`config.mk`:
```
export PLATFORM = ihp-sg13g2
export DESIGN_NAME = mem_port_arbiter
export DESIGN_NICKNAME = d
export VERILOG_FILES = /design/src/rtl/mem_port_arbiter.sv
export SDC_FILE = /design/constraint.sdc
export NUM_CORES = 1
export LEC_CHECK = 0
export BUFFER_PORTS_ARGS = -buffer_cell sg13g2_buf_2
export CAP_MARGIN = 15
export CORE_ASPECT_RATIO = 0.9
export CORE_MARGIN = 30
export CORE_UTILIZATION = 47
export DETAILED_ROUTE_END_ITERATION = 6
export PLACE_DENSITY = 0.81
export SLEW_MARGIN = 10
export SYNTH_ARGS = -nofsm -noshare
export SYNTH_HDL_FRONTEND = slang
export SYNTH_SLANG_ARGS = --single-unit
export TNS_END_PERCENT = 5
```
`constraint.sdc`:
```
create_clock -name CLK -period 3.83 [get_ports CLK]
set_input_delay 0.5745 -clock CLK [delete_from_list [all_inputs] [get_ports CLK]]
set_output_delay 0.5745 -clock CLK [all_outputs]
set_load 0.005 [all_outputs]
```
`src/rtl/mem_port_arbiter.sv`:
```
// Round-robin arbiter sharing one RAM port between the CPU and a debug/dump master.
// Fixed-latency access sequencing with an address window check; all outputs registered.
//
// state    | meaning
// S_IDLE   | waiting for a request; arbitration happens here
// S_ACCESS | RAM enable held for MEM_LAT cycles with latched address/data
// S_RESP   | one-cycle ack to the owner with rdata/err valid
module mem_port_arbiter #(
    parameter int unsigned       ADDR_W  = 32,
    parameter int unsigned       DATA_W  = 32,
    parameter int unsigned       MEM_LAT = 1,
    parameter logic [ADDR_W-1:0] ADDR_LO = ADDR_W'(32'h0040_0000),
    parameter logic [ADDR_W-1:0] ADDR_HI = ADDR_W'(32'h0052_0000)
) (
    input  logic              CLK,
    input  logic              RST,
    input  logic              cpu_req,
    input  logic              cpu_we,
    input  logic [ADDR_W-1:0] cpu_addr,
    input  logic [DATA_W-1:0] cpu_wdata,
    output logic [DATA_W-1:0] cpu_rdata,
    output logic              cpu_ack,
    output logic              cpu_err,
    input  logic              dbg_req,
    input  logic              dbg_we,
    input  logic [ADDR_W-1:0] dbg_addr,
    input  logic [DATA_W-1:0] dbg_wdata,
    output logic [DATA_W-1:0] dbg_rdata,
    output logic              dbg_ack,
    output logic              dbg_err,
    output logic              mem_en,
    output logic              mem_we,
    output logic [ADDR_W-1:0] mem_addr,
    output logic [DATA_W-1:0] mem_wdata,
    input  logic [DATA_W-1:0] mem_rdata,
    output logic              busy,
    output logic              owner
);

    typedef enum logic [1:0] {S_IDLE, S_ACCESS, S_RESP} state_t;

    localparam logic [3:0] LAT_M1  = 4'(MEM_LAT - 1);
    localparam logic       OWN_DBG = 1'b1;

    state_t            r_state;
    state_t            w_state_nxt;
    logic [3:0]        r_cnt, w_cnt_nxt;
    logic              r_last_owner, w_last_nxt;
    logic              r_owner, w_owner_nxt;
    logic              r_busy, w_busy_nxt;
    logic              r_mem_en, w_mem_en_nxt;
    logic              r_mem_we, w_mem_we_nxt;
    logic [ADDR_W-1:0] r_mem_addr, w_mem_addr_nxt;
    logic [DATA_W-1:0] r_mem_wdata, w_mem_wdata_nxt;
    logic              r_cpu_ack, w_cpu_ack_nxt;
    logic              r_cpu_err, w_cpu_err_nxt;
    logic [DATA_W-1:0] r_cpu_rdata, w_cpu_rdata_nxt;
    logic              r_dbg_ack, w_dbg_ack_nxt;
    logic              r_dbg_err, w_dbg_err_nxt;
    logic [DATA_W-1:0] r_dbg_rdata, w_dbg_rdata_nxt;

    logic              w_grant_vld;
    logic              w_grant_sel;
    logic              w_sel_we;
    logic [ADDR_W-1:0] w_sel_addr;
    logic [DATA_W-1:0] w_sel_wdata;
    logic              w_in_win;

    // On a tie the master that did not win last time gets the port.
    assign w_grant_vld = cpu_req | dbg_req;
    assign w_grant_sel = (cpu_req & dbg_req) ? ~r_last_owner : dbg_req;
    assign w_sel_we    = w_grant_sel ? dbg_we    : cpu_we;
    assign w_sel_addr  = w_grant_sel ? dbg_addr  : cpu_addr;
    assign w_sel_wdata = w_grant_sel ? dbg_wdata : cpu_wdata;
    assign w_in_win    = (w_sel_addr >= ADDR_LO) && (w_sel_addr <= ADDR_HI);

    always_ff @(posedge CLK or posedge RST) begin
        if (RST) begin
            r_state      <= S_IDLE;
            r_cnt        <= '0;
            r_last_owner <= OWN_DBG;
            r_owner      <= 1'b0;
            r_busy       <= 1'b0;
            r_mem_en     <= 1'b0;
            r_mem_we     <= 1'b0;
            r_mem_addr   <= '0;
            r_mem_wdata  <= '0;
            r_cpu_ack    <= 1'b0;
            r_cpu_err    <= 1'b0;
            r_cpu_rdata  <= '0;
            r_dbg_ack    <= 1'b0;
            r_dbg_err    <= 1'b0;
            r_dbg_rdata  <= '0;
        end else begin
            r_state      <= w_state_nxt;
            r_cnt        <= w_cnt_nxt;
            r_last_owner <= w_last_nxt;
            r_owner      <= w_owner_nxt;
            r_busy       <= w_busy_nxt;
            r_mem_en     <= w_mem_en_nxt;
            r_mem_we     <= w_mem_we_nxt;
            r_mem_addr   <= w_mem_addr_nxt;
            r_mem_wdata  <= w_mem_wdata_nxt;
            r_cpu_ack    <= w_cpu_ack_nxt;
            r_cpu_err    <= w_cpu_err_nxt;
            r_cpu_rdata  <= w_cpu_rdata_nxt;
            r_dbg_ack    <= w_dbg_ack_nxt;
            r_dbg_err    <= w_dbg_err_nxt;
            r_dbg_rdata  <= w_dbg_rdata_nxt;
        end
    end

    always_comb begin
        w_state_nxt = r_state;
        case (r_state)
            S_IDLE:   if (w_grant_vld) w_state_nxt = w_in_win ? S_ACCESS : S_RESP;
            S_ACCESS: if (r_cnt == '0) w_state_nxt = S_RESP;
            S_RESP:   w_state_nxt = S_IDLE;
            default:  w_state_nxt = S_IDLE;
        endcase
    end

    // Next values for every registered output; anything not driven below returns to 0.
    always_comb begin
        w_cnt_nxt       = r_cnt;
        w_last_nxt      = r_last_owner;
        w_owner_nxt     = r_owner;
        w_busy_nxt      = (w_state_nxt != S_IDLE);
        w_mem_en_nxt    = 1'b0;
        w_mem_we_nxt    = 1'b0;
        w_mem_addr_nxt  = '0;
        w_mem_wdata_nxt = '0;
        w_cpu_ack_nxt   = 1'b0;
        w_cpu_err_nxt   = 1'b0;
        w_cpu_rdata_nxt = '0;
        w_dbg_ack_nxt   = 1'b0;
        w_dbg_err_nxt   = 1'b0;
        w_dbg_rdata_nxt = '0;
        case (r_state)
            S_IDLE: begin
                if (w_grant_vld) begin
                    w_owner_nxt = w_grant_sel;
                    w_last_nxt  = w_grant_sel;
                    if (w_in_win) begin
                        w_mem_en_nxt    = 1'b1;
                        w_mem_we_nxt    = w_sel_we;
                        w_mem_addr_nxt  = w_sel_addr;
                        w_mem_wdata_nxt = w_sel_wdata;
                        w_cnt_nxt       = LAT_M1;
                    end else if (w_grant_sel) begin
                        w_dbg_ack_nxt = 1'b1;
                        w_dbg_err_nxt = 1'b1;
                    end else begin
                        w_cpu_ack_nxt = 1'b1;
                        w_cpu_err_nxt = 1'b1;
                    end
                end
            end
            S_ACCESS: begin
                if (r_cnt != '0) begin
                    w_cnt_nxt       = r_cnt - 4'd1;
                    w_mem_en_nxt    = 1'b1;
                    w_mem_we_nxt    = r_mem_we;
                    w_mem_addr_nxt  = r_mem_addr;
                    w_mem_wdata_nxt = r_mem_wdata;
                end else if (r_owner) begin
                    w_dbg_ack_nxt   = 1'b1;
                    w_dbg_rdata_nxt = r_mem_we ? '0 : mem_rdata;
                end else begin
                    w_cpu_ack_nxt   = 1'b1;
                    w_cpu_rdata_nxt = r_mem_we ? '0 : mem_rdata;
                end
            end
            default: ;
        endcase
    end

    assign cpu_rdata = r_cpu_rdata;
    assign cpu_ack   = r_cpu_ack;
    assign cpu_err   = r_cpu_err;
    assign dbg_rdata = r_dbg_rdata;
    assign dbg_ack   = r_dbg_ack;
    assign dbg_err   = r_dbg_err;
    assign mem_en    = r_mem_en;
    assign mem_we    = r_mem_we;
    assign mem_addr  = r_mem_addr;
    assign mem_wdata = r_mem_wdata;
    assign busy      = r_busy;
    assign owner     = r_owner;

endmodule

```
-- After elaboration in Yosys (flattened, before gate mapping)
Cells that the tools add are included.
- bits in registers: 143
- bits of input ports: 166
- output and inout bits: 136
- logic and storage cells: 82
- add/sub/neg operators: 1
- magnitude comparators: 2
- equal/unequal tests: 5
- multiplexer cells: 48
- bitwise operators: 3
- reductions and logical operators: 8
- operator list (kind ; number):
    $mux W32 ; 14
    $pmux W32 S2 ; 2
    $ge A32 B23 Y1 const B ; 1
    $le A32 B23 Y1 const B ; 1
    $mux W1 ; 20
    $mux W4 ; 3
    $ne A2 B2 Y1 const B ; 4
    $pmux W1 S2 ; 4
    $pmux W4 S2 ; 1
    $mux W2 ; 3
    $logic_not A4 Y1 ; 1
    $pmux W2 S2 ; 1
    $reduce_and A4 Y1 ; 1
    $reduce_bool A2 Y1 ; 2
    $reduce_bool A4 Y1 ; 1
    $sub A4 B1 Y4 const B ; 1
    $eq A2 B1 Y1 const B ; 1
    $logic_not A2 Y1 ; 1
    $reduce_and A2 Y1 ; 1
    $and A1 B1 Y1 ; 1
    $logic_and A1 B1 Y1 ; 1
    $not A1 Y1 ; 1
    $or A1 B1 Y1 ; 1

-- Depth between registers and ports, before layout
- word-level depth: 9
- gate-level depth with buffers: 9
- mapped depth without buffers: 6

-- Least setup slack after synthesis
Ideal clock, no wire load.
- path type: input -> register
- start: input cpu_addr[7]
- end: register r_mem_addr[0], in the netlist mem_addr[0]
- setup time: 0.127 ns
- arrival time: 1.578 ns
- required time: 3.703 ns
- slack: 2.125 ns
- stages: 8
- buffers on the path: 2
- path through: nor4_1 > nand4_1 > nor4_2 > nor4_2 > or4_1 > buf_8 > buf_8 > o21ai_1
- word-level cells in the longest chain between the ends: 6
- elaborated cells on any way between the ends: 7
- classes of those cells: order compare: 2; mux: 4; reduce/logical: 1
- ends and longest elaborated chain (what ; line ; RTL):
    start, declared ; 19 ; input logic [ADDR_W-1:0] cpu_addr,
    $mux W32 (*) ; 73 ; assign w_sel_addr = w_grant_sel ? dbg_addr : cpu_addr;
    $ge A32 B23 Y1 / $le A32 B23 Y1 (equally long branches) ; 75 ; assign w_in_win = (w_sel_addr >= ADDR_LO) && (w_sel_addr <= ADDR_HI);
    $logic_and A1 B1 Y1 (*) ; 75 ;
    $mux W32 (*) ; 144 ; if (w_in_win) begin
    $mux W32 (*) ; 141 ; if (w_grant_vld) begin
    $pmux W32 S2 (*) ; 139 ; case (r_state)
    end signal, assigned ; 102 ; r_mem_addr <= w_mem_addr_nxt;
    end, declared ; 53 ; logic [ADDR_W-1:0] r_mem_addr, w_mem_addr_nxt;
Every way passes the cells marked *; elsewhere a longest branch is shown, timed or not.
A chain may end at the register's enable or synchronous reset.

-- Final worst setup path
- start: input cpu_req
- end: register r_mem_wdata[12], in the netlist mem_wdata[12]
- word-level cells in the longest chain between the ends: 8
- elaborated cells on any way between the ends: 11
- classes of those cells: order compare: 2; mux: 6; bitwise: 2; reduce/logical: 1
- ends and longest elaborated chain (what ; line ; RTL):
    start, declared ; 17 ; input logic cpu_req,
    $and A1 B1 Y1 ; 71 ; assign w_grant_sel = (cpu_req & dbg_req) ? ~r_last_owner : dbg_req;
    $mux W1 ; 71 ;
    $mux W32 ; 73 ;
    $ge A32 B23 Y1 / $le A32 B23 Y1 (equally long branches) ; 75 ;
    $logic_and A1 B1 Y1 ; 75 ;
    $mux W32 ; 144 ;
    $mux W32 (*) ; 141 ;
    $pmux W32 S2 (*) ; 139 ;
    end signal, assigned ; 103 ; r_mem_wdata <= w_mem_wdata_nxt;
    end, declared ; 54 ; logic [DATA_W-1:0] r_mem_wdata, w_mem_wdata_nxt;
Marked as above.

==> run summary <==
The number of hold buffers added after CTS came out at 0. The post-synthesis average cell area came out at 17.9 µm². The antenna diode instance count is 0. Detailed placement finished with a half-perimeter wire length of 24.8 mm. The sum of routed wire length over all layers came out at 30.7 mm. The max-slew violation total from the final report came out at 0. The TritonCTS buffer count is 49. The setup path with the least slack is of type input pin to register.

The worst setup path is captured at a register. The final critical path takes up 55.6% of the cycle. The vias after detailed routing came out at 5226. The antenna violation net count after detailed routing is 0.

For this run, design rule violations remaining after detail routing come to 0. The first-pass GRT wire length came out at 43.8 mm. The cell family contributing the most delay on the critical path is buffers and inverters. The number of clock sinks is 132. The critical path data arrival time came out at 2.36 ns.

The count of inserted tapcells came out at 0. The total of max-cap violations came out at 0. The detailed router finished its first iteration with 279 violations. At the end of routability-driven placement, the weighted congestion stood at 0.640. Setup repair after global routing left no endpoint under its margin. Static timing analysis puts the maximum clock frequency at 470 MHz.

The later pin in the worst-skew pair is clocked with a latency of 0.37 ns. For this run, the number of Yosys warnings is 1. The aggregate global routing overflow came out at 0. Headroom to the max-slew limit came out at 87.0%.

By area the synthesized netlist is led by sg13g2_dfrbpq_1 (62%), sg13g2_o21ai_1 (5.6%), sg13g2_a21oi_1 (5.3%), sg13g2_nor2_1 (5.2%), sg13g2_and2_1 (4.8%). In this run the number of H-tree levels came out at 5. Of all nets on the critical path, the largest fanout is 8. The synthesized instance count came out at 579.

The worst-case clock skew is 0.0163 ns. The growth of design area from synthesis to finish is 40.9%. In this run the tool buffered the top-level ports with 291 buffer cells. The total length of routed Metal4 wires is 243 µm.

The register bit total from synthesis came out at 132. The combined buffer and inverter count along the critical path is 5. For hold timing, the worst endpoint is mem_wdata[19]. The boundary pin count is 302. The detail-routed via count per cell came out at 5.51. The worst stage delay on the critical path is 0.26 ns. At the pin with the least slew margin, the transition time is 0.327 ns. The share of the yosys chip area belonging to registers is 62.3%. For the final routed database, the setup TNS stands at 0 ns.

The final reports fail on max-fanout violations. The length of routed Metal3 wiring is 15.7 mm. The number of optimization iterations in the first detailed-route pass came out at 4. The power density over the cells came out at 262 nW/µm². The global-route usage over all layers is 9.17%.

The cell accounting for the most synthesized area is sg13g2_dfrbpq_1. Among the stages of the critical path, the cell type that occurs most often is sg13g2_buf_1. The pin count of the biggest net entering global routing came out at 17. The horizontal extent of the die came out at 217 µm. The worst path in the final design needs a cycle of 2.13 ns, including I/O delays and setup. The endpoint required time on the critical path is 4.06 ns. The start point of the worst hold path is mem_wdata[19].

The most used flip-flop cell after synthesis is sg13g2_dfrbpq_1. In the synthesized netlist, the cells that appear most often are sg13g2_dfrbpq_1 (132), sg13g2_nor2_1 (74), sg13g2_o21ai_1 (64), sg13g2_nand2_1 (63), sg13g2_a21oi_1 (61). Setup violations remaining at the end of the flow were counted as 0. CTS placed an instance of sg13g2_buf_8 at the clock tree root. The end of the worst register-to-register path is mem_wdata[12]. In this run the vertical extent of the chip is 201 µm. The via count of the first global-routing pass came out at 5470. Traced cell by cell, the critical path runs through buf_2 -> nand2b_2 -> and2_1 -> buf_1 -> a21oi_1 -> nor4_2 -> or4_1 -> buf_1 -> buf_1 -> buf_1 -> o21ai_1.

The fill cell instance count of the final layout is 1033. The critical register-to-register path startpoint is r_last_owner. The initial core utilization is 47.6%.

The wire length the detailed router placed on Metal2 is 14.8 mm. The maximum clock insertion buffer count came out at 3. The number of antenna violations at the first check in global routing came to 0. The cell area after technology mapping came out at 10400 µm². With fillers left out, the area of the finished cells amounts to 14600 µm². The number of buffers inserted to repair setup after CTS is 0. The slowest cell on the critical path is sg13g2_nor4_2.

The max-fanout violation count is 1. The final layout contains 1113 nets. Clock-pin slew was measured on the worst setup and hold paths at 0.02 ns. The run finished, with violations left. The floorplan die area came out at 43600 µm².

The post-cts sizing count came out at 0. The internal reg-to-reg setup slack is 1.73 ns. TritonCTS built the clock tree. The type of element launching the critical path is an input pin. The area fraction of the dominant cell type after synthesis is 62.3%. The core region is 21800 µm². The number of endpoints with negative hold slack in the final report is 0. Counting cells, the worst reg-to-reg path comes to 10. The layout cell share with drive strength beyond 1 is 36.2%. In this run the cell area measured after placement is 13100 µm².

In the post-synthesis netlist, the cell with the most instances is sg13g2_dfrbpq_1. The standby leakage power is 566 nW. The floorplan has 37 rows. Dividing the detail-routed wire length by the instance count gives 32.4 µm. The worst voltage drop across the vdd grid is 3.28 mV. In this run the worst hold path is classified as register to register. The count of unique library cells instantiated by Yosys came out at 28. Counting instances, the worst hold path has a depth of 2.
[routing by layer]
layer | share of wire (%) | global-route usage, %
Metal4 | 0.79 | 0
Metal3 | 51 | 16.7
Metal5 | 0.023 | 0
Metal2 | 48 | 20.4
[metrics by stage]
stage	power [W]	util [%]	cells	worst slack, ns	hold slack [ns]
after global placement	0.00210	60.1	896	1.44	0.271
after CTS	0.00384	67.1	949	1.73	0.282
after detailed placement	0.00210	60.1	896	1.36	0.275
after floorplan	0.00201	-	588	0.792	0.269
after global routing	0.00394	67.1	949	1.51	0.293
final	0.00383	67.1	949	1.70	0.278
[registers in the layout, indices dropped and copies added, names as in the netlist]
| register | flops |
|---|---|
| cpu_rdata | 32 |
| dbg_rdata | 32 |
| mem_wdata | 32 |
| mem_addr | 22 |
| r_cnt | 4 |
| r_state | 2 |
| busy | 1 |
| cpu_ack | 1 |
| cpu_err | 1 |
| dbg_ack | 1 |
| dbg_err | 1 |
| mem_we | 1 |
| owner | 1 |
| r_last_owner | 1 |
[worst max-delay path by stage]
stage / start / slack (ns) / cells after the start / end
3_3_place_gp: cpu_req / 1.44 / 11 / mem_wdata[7]
4_1_cts: cpu_req / 1.73 / 11 / mem_wdata[12]
5_1_grt: r_last_owner / 1.51 / 10 / mem_wdata[12]
3_5_place_dp: cpu_req / 1.36 / 11 / mem_wdata[12]
6_report: cpu_req / 1.70 / 11 / mem_wdata[12]
2_1_floorplan: RST / 0.79 / 1 / busy
[logic make-up after synthesis]
kind of cell	share of synthesized area [%]
muxes	0.175
other	0.0699
buffers and inverters	4.79
and+or+nand+nor	21.3
AOI/OAI and AO/OA	11.4
DFF	62.3
[area by class of cell]
class,count,area (µm²),share of cell area (%)
Clock buffer,49,1500,10.3
Timing Repair Buffer,357,3120,21.3
Tie cell,10,72.6,0.496
Multi-Input combinational cell,391,3410,23.3
Sequential cell,132,6470,44.2
Clock inverter,4,21.8,0.149
Inverter,6,32.7,0.223
[report_power, final]
group          total, W  internal [W]  switching (W)
Combinational  0.000208     0.0000963       0.000111
Sequential      0.00188       0.00188     0.00000504
Clock           0.00174       0.00124       0.000504
Total           0.00383       0.00321       0.000620
[layout by cell type, fill, tap and decap left out, types with 16 or more instances in the layout]
cell type | synthesis | routed
sg13g2_buf_2 | 2 | 291
sg13g2_dfrbpq_1 | 132 | 132
sg13g2_nor2_1 | 74 | 74
sg13g2_buf_1 | 40 | 66
sg13g2_o21ai_1 | 64 | 64
sg13g2_nand2_1 | 63 | 63
sg13g2_a21oi_1 | 61 | 61
sg13g2_and2_1 | 55 | 55
sg13g2_nand2b_1 | 36 | 36
sg13g2_buf_8 | 6 | 33
sg13g2_buf_16 | 0 | 16
[worst reg2reg max path: cells and delay by family (launching register included)]
family / cells / stage delay, ns
AOI/OAI and AO/OA: 2 / 0.25
buffers and inverters: 4 / 0.77
DFF: 1 / 0.20
and+or+nand+nor: 4 / 0.76
Note: power is estimated with default switching activity, not from simulation.
